--- src/rtl/pwm_array.sv ---
// pwm_array: multi-channel PWM generator with brightness scaling and period-aligned duty updates
module pwm_array #(
  parameter int SYS_CLK_FREQ = 100_000_000,
  parameter int PWM_FREQ = 20_480,
  parameter int BIT_W = 8,
  parameter int CHANNELS = 3,
  parameter int STAGGER = 0
) (
  input logic clk_in,
  input logic n_reset_in,
  input logic enable_in,
  input logic [CHANNELS*BIT_W-1:0] duty_in,
  input logic duty_valid_in,
  output logic duty_ready_out,
  input logic [BIT_W-1:0] brightness_in,
  output logic [CHANNELS-1:0] pwm_out,
  output logic period_start_out
);
  localparam longint UC_RAW = longint'(SYS_CLK_FREQ) / (longint'(PWM_FREQ) << BIT_W);
  localparam int UC = UC_RAW < 1 ? 1 : int'(UC_RAW);
  localparam int PW = UC > 1 ? $clog2(UC) : 1;
  localparam int OFS = (1 << BIT_W) / CHANNELS;
  logic [PW-1:0] presc;
  logic [BIT_W-1:0] phase, bright;
  logic [CHANNELS*BIT_W-1:0] pend, act;
  logic flag, en_q, start_q, tick, bnd, apply, accept;
  logic [CHANNELS-1:0] pwm_d;
  always_comb begin
    tick = enable_in && presc == PW'(UC - 1);
    bnd = tick && &phase;
    apply = enable_in ? bnd : 1'b1;
    accept = duty_valid_in && !flag;
  end
  assign duty_ready_out = !flag;
  assign period_start_out = n_reset_in && enable_in && (start_q || !en_q);
  for (genvar g = 0; g < CHANNELS; g++) begin : ch
    logic [BIT_W-1:0] d, e, p;
    logic [2*BIT_W-1:0] prod;
    assign d = act[g*BIT_W +: BIT_W];
    assign prod = {{BIT_W{1'b0}}, d} * {{BIT_W{1'b0}}, bright};
    assign e = &bright ? d : prod[2*BIT_W-1:BIT_W];
    assign p = phase + (STAGGER != 0 ? BIT_W'(g * OFS) : BIT_W'(0));
    assign pwm_d[g] = e == '0 ? 1'b0 : &e ? 1'b1 : p < e;
  end
  always_ff @(posedge clk_in) begin
    if (!n_reset_in) begin
      presc <= '0;
      phase <= '0;
      pend <= '0;
      act <= '0;
      bright <= '0;
      flag <= 1'b0;
      en_q <= 1'b0;
      start_q <= 1'b0;
      pwm_out <= '0;
    end else begin
      presc <= tick || !enable_in ? '0 : presc + 1'b1;
      phase <= !enable_in ? '0 : phase + BIT_W'(tick);
      en_q <= enable_in;
      start_q <= bnd;
      pwm_out <= enable_in ? pwm_d : '0;
      if (apply) bright <= brightness_in;
      if (apply && flag) act <= pend;
      if (accept) pend <= duty_in;
      flag <= accept || (flag && !apply);
    end
  end
endmodule

--- config.mk ---
export PLATFORM = ihp-sg13g2
export DESIGN_NAME = pwm_array
export DESIGN_NICKNAME = d
export VERILOG_FILES = /design/src/rtl/pwm_array.sv
export SDC_FILE = /design/constraint.sdc
export NUM_CORES = 1
export LEC_CHECK = 0
export BUFFER_PORTS_ARGS = -buffer_cell sg13g2_buf_1
export CORE_MARGIN = 20
export CORE_UTILIZATION = 59
export DETAILED_ROUTE_END_ITERATION = 12
export GPL_TIMING_DRIVEN = 0
export PLACE_DENSITY = 0.76
export SLEW_MARGIN = 20
export SYNTH_ARGS = -nofsm -noshare
export SYNTH_HDL_FRONTEND = slang
export SYNTH_SLANG_ARGS = --single-unit
--- constraint.sdc ---
create_clock -name clk_in -period 4.6 [get_ports clk_in]
set_input_delay 1.15 -clock clk_in [delete_from_list [all_inputs] [get_ports clk_in]]
set_output_delay 1.15 -clock clk_in [all_outputs]
set_load 0.01 [all_outputs]
# After elaboration in Yosys (flattened, before gate mapping)
# Cells that the tools add are included.
# totals
latchBits,0
ram_bits,0
mem_bits_ro,0
register_bits,75
mem_count,0
wordCells,56
# classes
reduce_logical,27
order_cmp,3
div,0
n_addsub,2
muxes,7
bitwise_logic,2
mul,3
shift,0
eq_ne,1
# ops
cell,count
8-bit by 8-bit multiplier with 16-bit output,3
8-bit AND reduction,5
8-bit zero test,3
8-bit less-than comparator,3
8-bit 2-to-1 mux,3
3-bit OR reduction,3
8-bit by 1-bit adder with 8-bit output,1
1-bit logical AND,7
"5-bit by 1-bit adder with 5-bit output, second input constant",1
"5-bit equality test, second input constant",1
1-bit zero test,4
1-bit 2-to-1 mux,4
1-bit logical OR,3
1-bit NOT,2
2-bit AND reduction,1
2-bit OR reduction,1

# Logic depth before layout (Yosys ltp)
# Gate-level depths: netlist of the first run.
# depth
ltp_word,7
depth_mapped,28

# Least setup slack after synthesis of the first run
# OpenSTA, ideal clock, no wires.
# synth_path
kind,register -> register
start,register bright[3]
end,register pwm_out[1]
synth_period_minus_slack_ns,3.205
required_ns,4.483
n_path_buf,5
t_arrival_ns,3.088
slack_ns,1.395
setup_ns,0.117
path_stages_with_launch,27
path_cell_list,dfrbpq_1 -> buf_16 -> nand2_2 -> xnor2_1 -> xnor2_1 -> xor2_1 -> mux2_2 -> buf_8 -> a21o_2 -> and2_1 -> xnor2_1 -> nor2_2 -> or3_1 -> buf_4 -> a221oi_1 -> buf_4 -> o21ai_1 -> a21oi_1 -> a22oi_1 -> buf_4 -> a221oi_1 -> o21ai_1 -> xnor2_1 -> o21ai_1 -> a21oi_2 -> nor4_2 -> a21o_1
# synth_via
elab_chain_cells,4
elab_cells_between_ends,8
classes_between,mul (1); order compare (1); mux (2); reduce/logical (4)
# synth_lines
item,line_no,text
start: declaration,24,"logic [BIT_W-1:0] phase, bright;"
start signal: assignment,62,if (apply) bright <= brightness_in;
8-bit by 8-bit multiplier with 16-bit output or 8-bit AND reduction (tied branches),"40, 41",
8-bit 2-to-1 mux *,41,assign e = &bright ? d : prod[2*BIT_W-1:BIT_W];
"8-bit less-than comparator, or another cell as far along",43,assign pwm_d[g] = e == '0 ? 1'b0 : &e ? 1'b1 : p < e;
1-bit 2-to-1 mux or 3-bit OR reduction (tied branches),-,
end signal: assignment,61,pwm_out <= enable_in ? pwm_d : '0;
end: declaration,16,"output logic [CHANNELS-1:0] pwm_out,"
# Every way passes the cells marked *; elsewhere a longest branch is shown, timed or not.
# A chain may end at the register's enable or synchronous reset.

# Worst setup path in the final report of the first run
# layout_path
start,register bright[2]
end,register pwm_out[0]
# Same word-level chain as after synthesis.

==> impl_metrics.py, run 1 <==
metrics = {
    "global_routing": {
        "first_global_vias": 11500,
        "pin_count_of_the_biggest_net_entering_global_routing": 17,
        "grt_remaining_overflow": 0,
        "grtUsageTotal": 0.130,
        "antenna_found_initial": 0,
        "grt_first_pass_wirelength_mm": 76.6,
    },
    "critical_path": {
        "reg2reg_depth": 30,
        "r2r_end": "pwm_out[0]$_SDFF_PP0_",
        "worstSetupPathDepth": 30,
        "cp-startpoint": "bright[2]$_SDFFE_PN0P_",
        "cpLargestDelayFamily": "buffers and inverters",
        "timing.critical_path.arrival_ps": 4420,
        "critical_path_end": "pwm_out[0]$_SDFF_PP0_",
        "critical_path.max_stage_delay_ps": 220,
        "critPathSlowestCell": "a221oi_1",
        "crit_path_category": "reg -> reg",
        "critPathRequiredTime_ps": 4760,
        "critical_path_peak_fanout": 8,
        "startpoint_type": "register",
        "worst-r2r-setup-slack_ps": 340,
        "reg2reg_from": "bright[2]$_SDFFE_PN0P_",
        "crit_buf_inv": 12,
        "setup.worst_path.end_class": "register",
    },
    "pwr": {
        "switching_power_as_a_share_of_total_power": 0.199,
        "power_frac_comb": 0.103,
        "power.static_leakage_uw": 0.792,
        "clockPowerShare": 0.410,
        "power_density_nw_per_um2": 84.3,
        "worst_ir_drop_vdd_v": 0.00818,
        "seq_power_share": 0.487,
        "cellInternalPower_uw": 1500,
        "net-switching-power_uw": 375,
    },
    "drt": {
        "drt-total-wl_mm": 49.8,
        "drc_errors": 0,
        "routed_wire_length_per_instance_um": 25.4,
        "post_drt_via_cell_ratio": 6.29,
        "detail_route.iter0.violations": 782,
        "detailroute.via_count": 12300,
        "dr.pass1.iters": 4,
        "antenna_violating_nets_post_route": 0,
    },
    "layout": {
        "most-common-layout-cells": "313 x nand2_1, 223 x buf_1, 173 x xnor2_1",
        "num_antenna_cells": 0,
        "finalNetCount": 1995,
        "area_delta_synth_final_pct": 11.0,
        "post_route_cells_drive_above_1_share": 0.0535,
        "final_common_cell": "nand2_1",
        "fin_util": 0.668,
    },
    "yosys": {
        "synthesis.instances": 1744,
        "synth_warnings": 1,
        "synth.cell_area_um2": 20100,
        "synth_area_leader_cell": "dfrbpq_1",
        "yosys_most_used_dff": "dfrbpq_1",
        "synthDistinctLibCells": 39,
        "synthesis.area_per_instance_um2": 11.5,
        "postSynthRegisterBits": 75,
        "synth_largest_type_area_fraction": 0.183,
        "yosys-top-cells-area": "dfrbpq_1 18%, xnor2_1 13%, nand2_1 11%",
        "yosysSeqAreaShare": 0.183,
    },
    "timing": {
        "maxSlewViolCount": 0,
        "finalHoldWorstSlack_ps": 304,
        "finalSetupTns_ps": 0,
        "drv_fanout": 1,
        "finalClockSkew_ps": 15.4,
        "tightestPinTransition_ps": 293,
        "worst_slew_margin_relative_to_its_limit": 0.883,
        "final-hold-violation-count": 0,
        "grt_setup_unrepaired": "no",
        "timing.final.crit_share": 0.925,
        "finalWorstPathRequiredPeriod_ps": 4260,
        "achievable-frequency_mhz": 235,
        "final_setup_violation_count": 0,
    },
    "run": {
        "max_cap_viol_count": 0,
    },
    "floorplanning": {
        "number_of_well_taps": 0,
        "die_area_um2": 50400,
        "floorplan.rows": 48,
        "die_outline_height_um": 224,
        "design.portCount": 41,
        "die_x_um": 224,
        "initial_core_util": 0.602,
        "fp.coreArea_um2": 33400,
    },
    "clocking": {
        "cts.path.max_buffers": 2,
        "post_cts.resized_instances": 0,
        "clock_sinks": 75,
        "ctsHtreeMaxLevel": 4,
        "clk_latency_ps": 300,
        "clock_pin_slew_of_the_registers_on_the_worst_case_setup_and_hold_paths_ps": 30,
        "cts-buffers-inserted": 17,
        "root_buffer_master": "buf_8",
        "cts_setup_buffers": 0,
        "cts-hold-fix-buffers": 0,
        "cts_tree": "built",
    },
    "outcome": {
        "violations_in_the_final_reports": "fanout limit",
        "outcome": "finished with violations",
    },
    "placed_design": {
        "io_buffer_count": 40,
        "detailedPlacementHpwl_mm": 40.7,
        "place_congestion": 0.498,
    },
    "min_path": {
        "worstHoldStart": "pend[0]$_SDFFE_PN0P_",
        "timing.hold.worst.class": "reg -> reg",
    },
}
-- cells by family (layout without fill, tap and decap cells) --
group / count (synthesis) / after routing / share of synthesized area
AND/OR/NAND/NOR: 817 / 817 / 0.343
AO/OA/AOI/OAI: 372 / 372 / 0.185
XOR/XNOR: 240 / 240 / 0.174
buffers and inverters: 222 / 366 / 0.0998
flip-flops: 75 / 75 / 0.183
multiplexers: 17 / 17 / 0.0155
other: 1 / 75 / 0.000362
-- state kept, by name, indices dropped and copies added (netlist names) --
| signal | flops |
|---|---|
| pend | 24 |
| bright | 8 |
| start_q | 1 |
| pwm_out | 3 |
| act | 24 |
| en_q | 1 |
| flag | 1 |
| presc | 5 |
| phase | 8 |
-- worst min-delay path, cell delays in order, from the launching register on --
cell	delay [ps]
dfrbpq_1	180
nand3_1	40
a21oi_1	50
-- worst min path at each step --
stage	endpoint	slack (ps)	cells after the start
2_1_floorplan	act[10]$_SDFFE_PN0P_	280	2
3_3_place_gp	act[0]$_SDFFE_PN0P_	290	2
3_5_place_dp	act[15]$_SDFFE_PN0P_	290	2
4_1_cts	act[19]$_SDFFE_PN0P_	300	2
5_1_grt	act[0]$_SDFFE_PN0P_	320	2
6_report	act[0]$_SDFFE_PN0P_	300	2
-- synthesized netlist by cell type (all sizes together) (21+ instances only) --
cell type  number
buf           173
a21o           39
nand3          72
or2            43
and2           80
inv            49
a221oi         21
dfrbpq         75
a21oi         150
xnor2         173
nand4          21
nand2         318
nor2b          23
nor3           30
o21ai         128
a22oi          34
nand2b         54
nor2          124
xor2           67
-- through the flow --
stage | instances | total power, µW | setup slack, ps | instance area [µm²]
2_1_floorplan | 1818 | 1040 | 1390 | 20600
3_3_place_gp | 1858 | 1090 | 1080 | 20900
3_5_place_dp | 1940 | 1110 | 216 | 21500
4_1_cts | 1962 | 1880 | 148 | 22300
5_1_grt | 1962 | 1930 | 57.0 | 22300
6_report | 1962 | 1880 | 344 | 22300
-- power groups by stage --
stage / clock network [µW] / logic (µW) / registers (µW)
floorplan: 0 / 121 / 920
global placement: 0 / 168 / 922
detailed placement: 0 / 188 / 922
CTS: 779 / 189 / 914
global route: 803 / 211 / 915
finish: 770 / 193 / 914
-- layout make-up --
type,instances,area (µm²)
sequential,75,3670
tie,75,544
multi-input combinational,1446,14400
timing repair buffer,122,891
clock inverter,5,27.2
fill,1840,11100
buffer,173,1740
inverter,49,267
clock buffer,17,749
-- routing by layer --
layer	global-route usage	vias to the layer above	wire [µm]
Metal1	-	6168	-
Metal2	0.326	5514	23500
Metal3	0.195	638	21200
Metal4	0.0147	14	5070
Metal5	0	-	73
(Power assumes the default switching activity.)
==> run 2, diff against run 1 <==
- clock period: 4.6 -> 3.95 ns (I/O delays scaled with it)
==> run 2 against run 1 <==
Effect of this change:
- the flow still finishes with violations (fanout limit)
- highest routed layer unchanged
- worst hold slack about the same
- sequential power increased by 17%
- utilization is 1.2 points higher
- maximum frequency rose by 14%
- clock skew fell by 4.0 ps
- clock power is 16% higher
- non-clock buffer count rose by 28
==> impl_metrics.py, run 2 (same netlist as run 1, synthesis figures left out) <==
metrics = {
    "pwr": {
        "power.static_leakage_uw": 0.774,
        "totalPowerFinal_uw": 2200,
        "cellInternalPower_uw": 1760,
        "power_frac_comb": 0.106,
        "net-switching-power_uw": 438,
        "switching_power_as_a_share_of_total_power": 0.200,
        "clockPowerShare": 0.408,
        "seq_power_share": 0.485,
        "power_density_nw_per_um2": 96.8,
        "worst_ir_drop_vdd_v": 0.00954,
    },
    "layout": {
        "final.fill_count": 1819,
        "finalNetCount": 2023,
        "final_common_cell": "nand2_1",
        "post_route_cells_drive_above_1_share": 0.0754,
        "area_occupied_by_multi_input_gates_um2": 14500,
        "area_delta_synth_final_pct": 13.0,
        "num_antenna_cells": 0,
        "largest_registers": "act: 24 flops, pend: 24 flops",
        "layout.cell_area.non_filler_um2": 22700,
        "ff_latch_area_um2": 3680,
        "most-common-layout-cells": "310 x nand2_1, 221 x buf_1, 173 x xnor2_1",
    },
    "critical_path": {
        "crit_path_most_repeated_cell": "buf_4",
        "critical_path_peak_fanout": 8,
        "reg2reg_depth": 28,
        "cpLargestDelayFamily": "compound AO/OA/AOI/OAI gates",
        "critPathSlowestCell": "a221oi_1",
        "worstSetupPathDepth": 28,
        "critPathRequiredTime_ps": 4120,
        "setup.worst_path.end_class": "register",
        "critical_path.max_stage_delay_ps": 220,
        "timing.critical_path.arrival_ps": 3910,
        "crit_path_category": "reg -> reg",
        "startpoint_type": "register",
        "crit_buf_inv": 10,
    },
    "clocking": {
        "root_buffer_master": "buf_8",
        "cts-hold-fix-buffers": 0,
        "cts-buffers-inserted": 17,
        "cts.path.max_buffers": 2,
        "clock_sinks": 75,
        "clock_pin_slew_of_the_registers_on_the_worst_case_setup_and_hold_paths_ps": 30,
        "ctsHtreeMaxLevel": 4,
        "clk_latency_ps": 300,
        "cts_tree": "built",
    },
    "drt": {
        "post_drt_via_cell_ratio": 6.27,
        "dr.pass1.iters": 5,
        "routed_wire_length_per_instance_um": 25.4,
        "detailroute.via_count": 12500,
        "antenna_violating_nets_post_route": 0,
        "drt-total-wl_mm": 50.5,
        "drc_errors": 0,
        "detail_route.iter0.violations": 812,
    },
    "timing": {
        "finalHoldWorstSlack_ps": 304,
        "tightestPinTransition_ps": 280,
        "finalSetupTns_ps": 0,
        "worst_slew_margin_relative_to_its_limit": 0.888,
        "finalClockSkew_ps": 11.4,
        "achievable-frequency_mhz": 267,
        "final_setup_violation_count": 0,
        "finalWorstPathRequiredPeriod_ps": 3740,
        "maxSlewViolCount": 0,
        "grt_setup_unrepaired": "yes",
        "timing.final.crit_share": 0.947,
        "drv_fanout": 1,
        "final-hold-violation-count": 0,
    },
    "placed_design": {
        "placement.cell_area_um2": 21500,
        "detailedPlacementHpwl_mm": 40.7,
        "place_congestion": 0.498,
        "io_buffer_count": 40,
    },
    "floorplanning": {
        "die_area_um2": 50400,
        "fp.coreArea_um2": 33400,
        "design.portCount": 41,
        "initial_core_util": 0.602,
        "floorplan.rows": 48,
        "number_of_well_taps": 0,
        "die_outline_height_um": 224,
        "die_x_um": 224,
    },
    "outcome": {
        "violations_in_the_final_reports": "fanout limit",
        "outcome": "finished with violations",
    },
    "global_routing": {
        "grtUsageTotal": 0.130,
        "grt_first_pass_wirelength_mm": 76.8,
        "first_global_vias": 11500,
        "grt_remaining_overflow": 0,
        "pin_count_of_the_biggest_net_entering_global_routing": 17,
        "antenna_found_initial": 0,
    },
    "min_path": {
        "timing.hold.worst_path_depth": 2,
        "timing.hold.worst.class": "reg -> reg",
    },
    "run": {
        "max_cap_viol_count": 0,
    },
}
-- run 2: changes by cell type in the layout (fill, tap and decap cells not counted), sizes merged --
cell	change
buf	+28
-- run 2: per-layer routing --
| layer | wire (µm) | global-route usage | up-vias |
|---|---|---|---|
| Metal1 | - | - | 6221 |
| Metal2 | 24200 | 0.327 | 5597 |
| Metal3 | 21400 | 0.195 | 656 |
| Metal4 | 4880 | 0.0141 | 10 |
| Metal5 | 76 | 0 | - |
-- run 2: final timing paths --
path                                        startpoint                     to  slack (ps)
worst min register to register    pend[0]$_SDFFE_PN0P_    act[0]$_SDFFE_PN0P_         300
worst max register to register  bright[2]$_SDFFE_PN0P_  pwm_out[0]$_SDFF_PP0_         210
worst max-delay path            bright[2]$_SDFFE_PN0P_  pwm_out[0]$_SDFF_PP0_         210
worst min-delay path              pend[0]$_SDFFE_PN0P_    act[0]$_SDFFE_PN0P_         300
-- run 2: area by class of cell --
type | count | area share
multi-input cells | 1446 | 0.638
flip-flops and latches | 75 | 0.162
plain buffers | 171 | 0.0760
repair buffers | 152 | 0.0542
clock buffers | 17 | 0.0331
tie cells | 75 | 0.0240
inverters | 49 | 0.0118
clock inverters | 5 | 0.00120
-- run 2: power groups by stage --
stage               registers, µW  logic [µW]  clock network (µW)
floorplan                    1070         140                   0
global placement             1070         196                   0
detailed placement           1070         219                   0
CTS                          1060         222                 907
global route                 1070         254                 936
finish                       1070         234                 896
-- run 2: what timing repair did --
item | 4_1_cts | 5_1_grt
pin swaps | 4 | 33
resized for setup | 20 | 36
setup buffers | 2 | 28
endpoints found under the setup margin | 3 | 3
-- run 2: metrics by stage --
step | cells | setup slack (ps) | utilization
detailed placement | 1940 | -434 | 0.644
floorplan | 1818 | 745 | -
global placement | 1858 | 426 | 0.626
finish | 1990 | 209 | 0.680
global route | 1990 | -79.7 | 0.680
CTS | 1963 | 17.8 | 0.669
-- run 2: worst min-delay path: cells and delay by family, from the launching register on --
family          cells  cell delay (ps)
compound gates      1               50
flops               1              180
simple gates        1               40
==> run 3, diff against run 2 <==
- ABC_AREA: default -> 1
==> run 3 against run 2 <==
Effect of this change:
- maximum frequency increased by 3.1%
- worst hold slack got worse by 21 ps
- die area decreased by 4.8%
- clock power decreased by 2.6%
- the flow still finishes with violations (fanout limit)
- power increased by 13%
- utilization decreased by 0.66 points
- routed wire length decreased by 20%
- critical path depth decreased by 1
- combinational power increased by 120%
- non-clock buffer count decreased by 136
- critical endpoint is now pwm_out[1]$_SDFF_PP0_
- first-iteration DRC count decreased by 28%
- cell count decreased by 1.9%
==> impl_metrics.py, run 3 <==
metrics = {
    "outcome": {
        "outcome": "finished with violations",
        "violations_in_the_final_reports": "fanout limit",
    },
    "timing": {
        "drv_fanout": 1,
        "final_setup_violation_count": 0,
        "tightestPinTransition_ps": 323,
        "finalClockSkew_ps": 19.8,
        "worst_slew_margin_relative_to_its_limit": 0.871,
        "maxSlewViolCount": 0,
        "achievable-frequency_mhz": 275,
        "finalWorstPathRequiredPeriod_ps": 3630,
        "final-hold-violation-count": 0,
        "grt_setup_unrepaired": "no",
        "finalSetupTns_ps": 0,
        "timing.final.crit_share": 0.919,
    },
    "placed_design": {
        "io_buffer_count": 39,
        "place_congestion": 0.521,
        "detailedPlacementHpwl_mm": 34.3,
        "dp.cells": 1931,
    },
    "yosys": {
        "yosys_most_used_dff": "dfrbpq_1",
        "yosysSeqAreaShare": 0.194,
        "synthesis.area_per_instance_um2": 10.7,
        "synthesis.instances": 1763,
        "synth_warnings": 1,
        "synth_area_leader_cell": "dfrbpq_1",
        "synth.cell_area_um2": 18900,
        "yosys-top-cells-area": "dfrbpq_1 19%, nand2_1 17%, xnor2_1 10%",
        "synth_largest_type_area_fraction": 0.194,
        "netlist_top_cells_count": "440 x nand2_1, 239 x inv_1, 144 x nand3_1, 138 x a21oi_1, 134 x xnor2_1",
        "most_frequent_cell_after_synthesis": "nand2_1",
        "synthDistinctLibCells": 31,
        "postSynthRegisterBits": 75,
    },
    "global_routing": {
        "grt_remaining_overflow": 0,
        "pin_count_of_the_biggest_net_entering_global_routing": 17,
        "first_global_vias": 10500,
        "antenna_found_initial": 0,
        "grt_first_pass_wirelength_mm": 63.8,
        "grtUsageTotal": 0.113,
    },
    "critical_path": {
        "critPathSlowestCell": "buf_1",
        "crit_path_most_repeated_cell": "xnor2_1",
        "critical_path_peak_fanout": 8,
        "cpLargestDelayFamily": "simple AND/OR/NAND/NOR gates",
        "startpoint_type": "register",
        "critPathRequiredTime_ps": 4110,
        "reg2reg_depth": 27,
        "critical_path.max_stage_delay_ps": 220,
        "reg2reg_from": "bright[4]$_SDFFE_PN0P_",
        "timing.critical_path.arrival_ps": 3790,
        "setup.worst_path.end_class": "register",
        "r2r_end": "pwm_out[1]$_SDFF_PP0_",
        "crit_path_category": "reg -> reg",
        "worst-r2r-setup-slack_ps": 320,
        "crit_buf_inv": 6,
    },
    "clocking": {
        "cts-buffers-inserted": 17,
        "post_cts.resized_instances": 0,
        "cts-hold-fix-buffers": 0,
        "clock_pin_slew_of_the_registers_on_the_worst_case_setup_and_hold_paths_ps": 30,
        "clock_sinks": 75,
        "root_buffer_master": "buf_8",
        "ctsHtreeMaxLevel": 4,
        "cts_tree": "built",
        "cts.path.max_buffers": 2,
        "cts_setup_buffers": 0,
        "clk_latency_ps": 300,
    },
    "pwr": {
        "worst_ir_drop_vdd_v": 0.00428,
        "seq_power_share": 0.441,
        "net-switching-power_uw": 589,
        "switching_power_as_a_share_of_total_power": 0.237,
        "power_frac_comb": 0.207,
        "power_density_nw_per_um2": 119,
        "power.static_leakage_uw": 0.742,
        "cellInternalPower_uw": 1890,
        "clockPowerShare": 0.352,
    },
    "floorplanning": {
        "die_x_um": 219,
        "floorplan.rows": 46,
        "die_outline_height_um": 219,
        "number_of_well_taps": 0,
        "initial_core_util": 0.609,
        "die_area_um2": 48000,
        "fp.coreArea_um2": 31000,
        "design.portCount": 41,
    },
    "layout": {
        "most-common-layout-cells": "440 x nand2_1, 244 x inv_1, 144 x nand3_1",
        "finalNonFillerCells": 1953,
        "area_delta_synth_final_pct": 10.6,
        "post_route_cells_drive_above_1_share": 0.0655,
        "final_common_cell": "nand2_1",
        "num_antenna_cells": 0,
        "finalNetCount": 1986,
        "largest_registers": "act: 24 flops, pend: 24 flops",
    },
    "drt": {
        "wl_metal2_mm": 20.5,
        "drt-total-wl_mm": 40.3,
        "metal3_length_mm": 17.5,
        "wl_metal4_mm": 2.27,
        "antenna_violating_nets_post_route": 0,
        "post_drt_via_cell_ratio": 5.64,
        "detail_route.iter0.violations": 582,
        "dr.pass1.iters": 5,
        "detailroute.via_count": 11000,
        "routed_wire_length_per_instance_um": 20.6,
        "drc_errors": 0,
    },
    "min_path": {
        "timing.hold.worst.class": "reg -> reg",
        "timing.hold.worst_path_depth": 1,
        "worstHoldStart": "presc[0]$_SDFF_PP0_",
        "min_delay_worst_endpoint": "presc[0]$_SDFF_PP0_",
    },
    "run": {
        "max_cap_viol_count": 0,
    },
}
==> run 3: changes by cell type in the layout (fill, tap and decap cells not counted), sizes merged, moves of 18 or more <==
cell    previous run  this run
xnor2            173       134
nand3             72       144
o21ai            128        84
inv               54       247
a21o              39         8
and2              80        21
buf              340       204
a221oi            21         0
nand2            318       492
a22oi             34        16
or2               43        10
==> run 3: kinds of logic (layout without fill, tap and decap cells) <==
family                    count (synthesis)  after routing  share of synthesized area
other                                     1             75                   0.000384
AOI/OAI and AO/OA                       249            249                      0.123
and+or+nand+nor                         897            897                      0.385
xor gates and xnor gates                206            206                      0.158
buffers and inverters                   335            451                      0.139
DFF                                      75             75                      0.194
==> run 3: routing by layer <==
metal,global-route usage,vias to the layer above,part of all wire
Metal2,0.284,4815,0.51
Metal4,0,2,0.056
Metal1,-,5837,-
Metal5,0,-,0.00060
Metal3,0.178,358,0.44
==> run 3: how the worst max path moves through the flow <==
stage | cells past startpoint | to | startpoint | slack, ps
2_1_floorplan | 17 | act[1]$_SDFFE_PN0P_ | enable_in | 1270
3_3_place_gp | 18 | act[19]$_SDFFE_PN0P_ | enable_in | 610
3_5_place_dp | 20 | act[7]$_SDFFE_PN0P_ | enable_in | 330
4_1_cts | 29 | pwm_out[1]$_SDFF_PP0_ | bright[4]$_SDFFE_PN0P_ | 380
5_1_grt | 29 | pwm_out[1]$_SDFF_PP0_ | bright[4]$_SDFFE_PN0P_ | 8
6_report | 27 | pwm_out[1]$_SDFF_PP0_ | bright[4]$_SDFFE_PN0P_ | 320
==> run 3: final cells by class <==
type,count,area [µm²]
fill,1684,10100
timing repair buffer,94,682
tie,75,544
buffer,93,1310
clock buffer,17,749
multi-input combinational,1352,12600
inverter,242,1320
clock inverter,5,27.2
sequential,75,3670
==> run 3: metrics by stage <==
step | total power [µW] | instance area, µm² | worst slack [ps] | hold WS [ps] | util
floorplan | 1480 | 19400 | 1270 | 259 | -
global placement | 1570 | 19700 | 608 | 275 | 0.635
detailed placement | 1610 | 20100 | 335 | 278 | 0.648
CTS | 2490 | 20900 | 380 | 279 | 0.673
global route | 2590 | 20900 | 8.18 | 293 | 0.673
finish | 2480 | 20900 | 320 | 283 | 0.673
==> run 3: power groups by stage <==
stage / logic, µW / registers, µW / clock network (µW)
2_1_floorplan: 379 / 1100 / 0
3_3_place_gp: 470 / 1100 / 0
3_5_place_dp: 504 / 1100 / 0
4_1_cts: 508 / 1100 / 885
5_1_grt: 568 / 1100 / 921
6_report: 514 / 1100 / 873
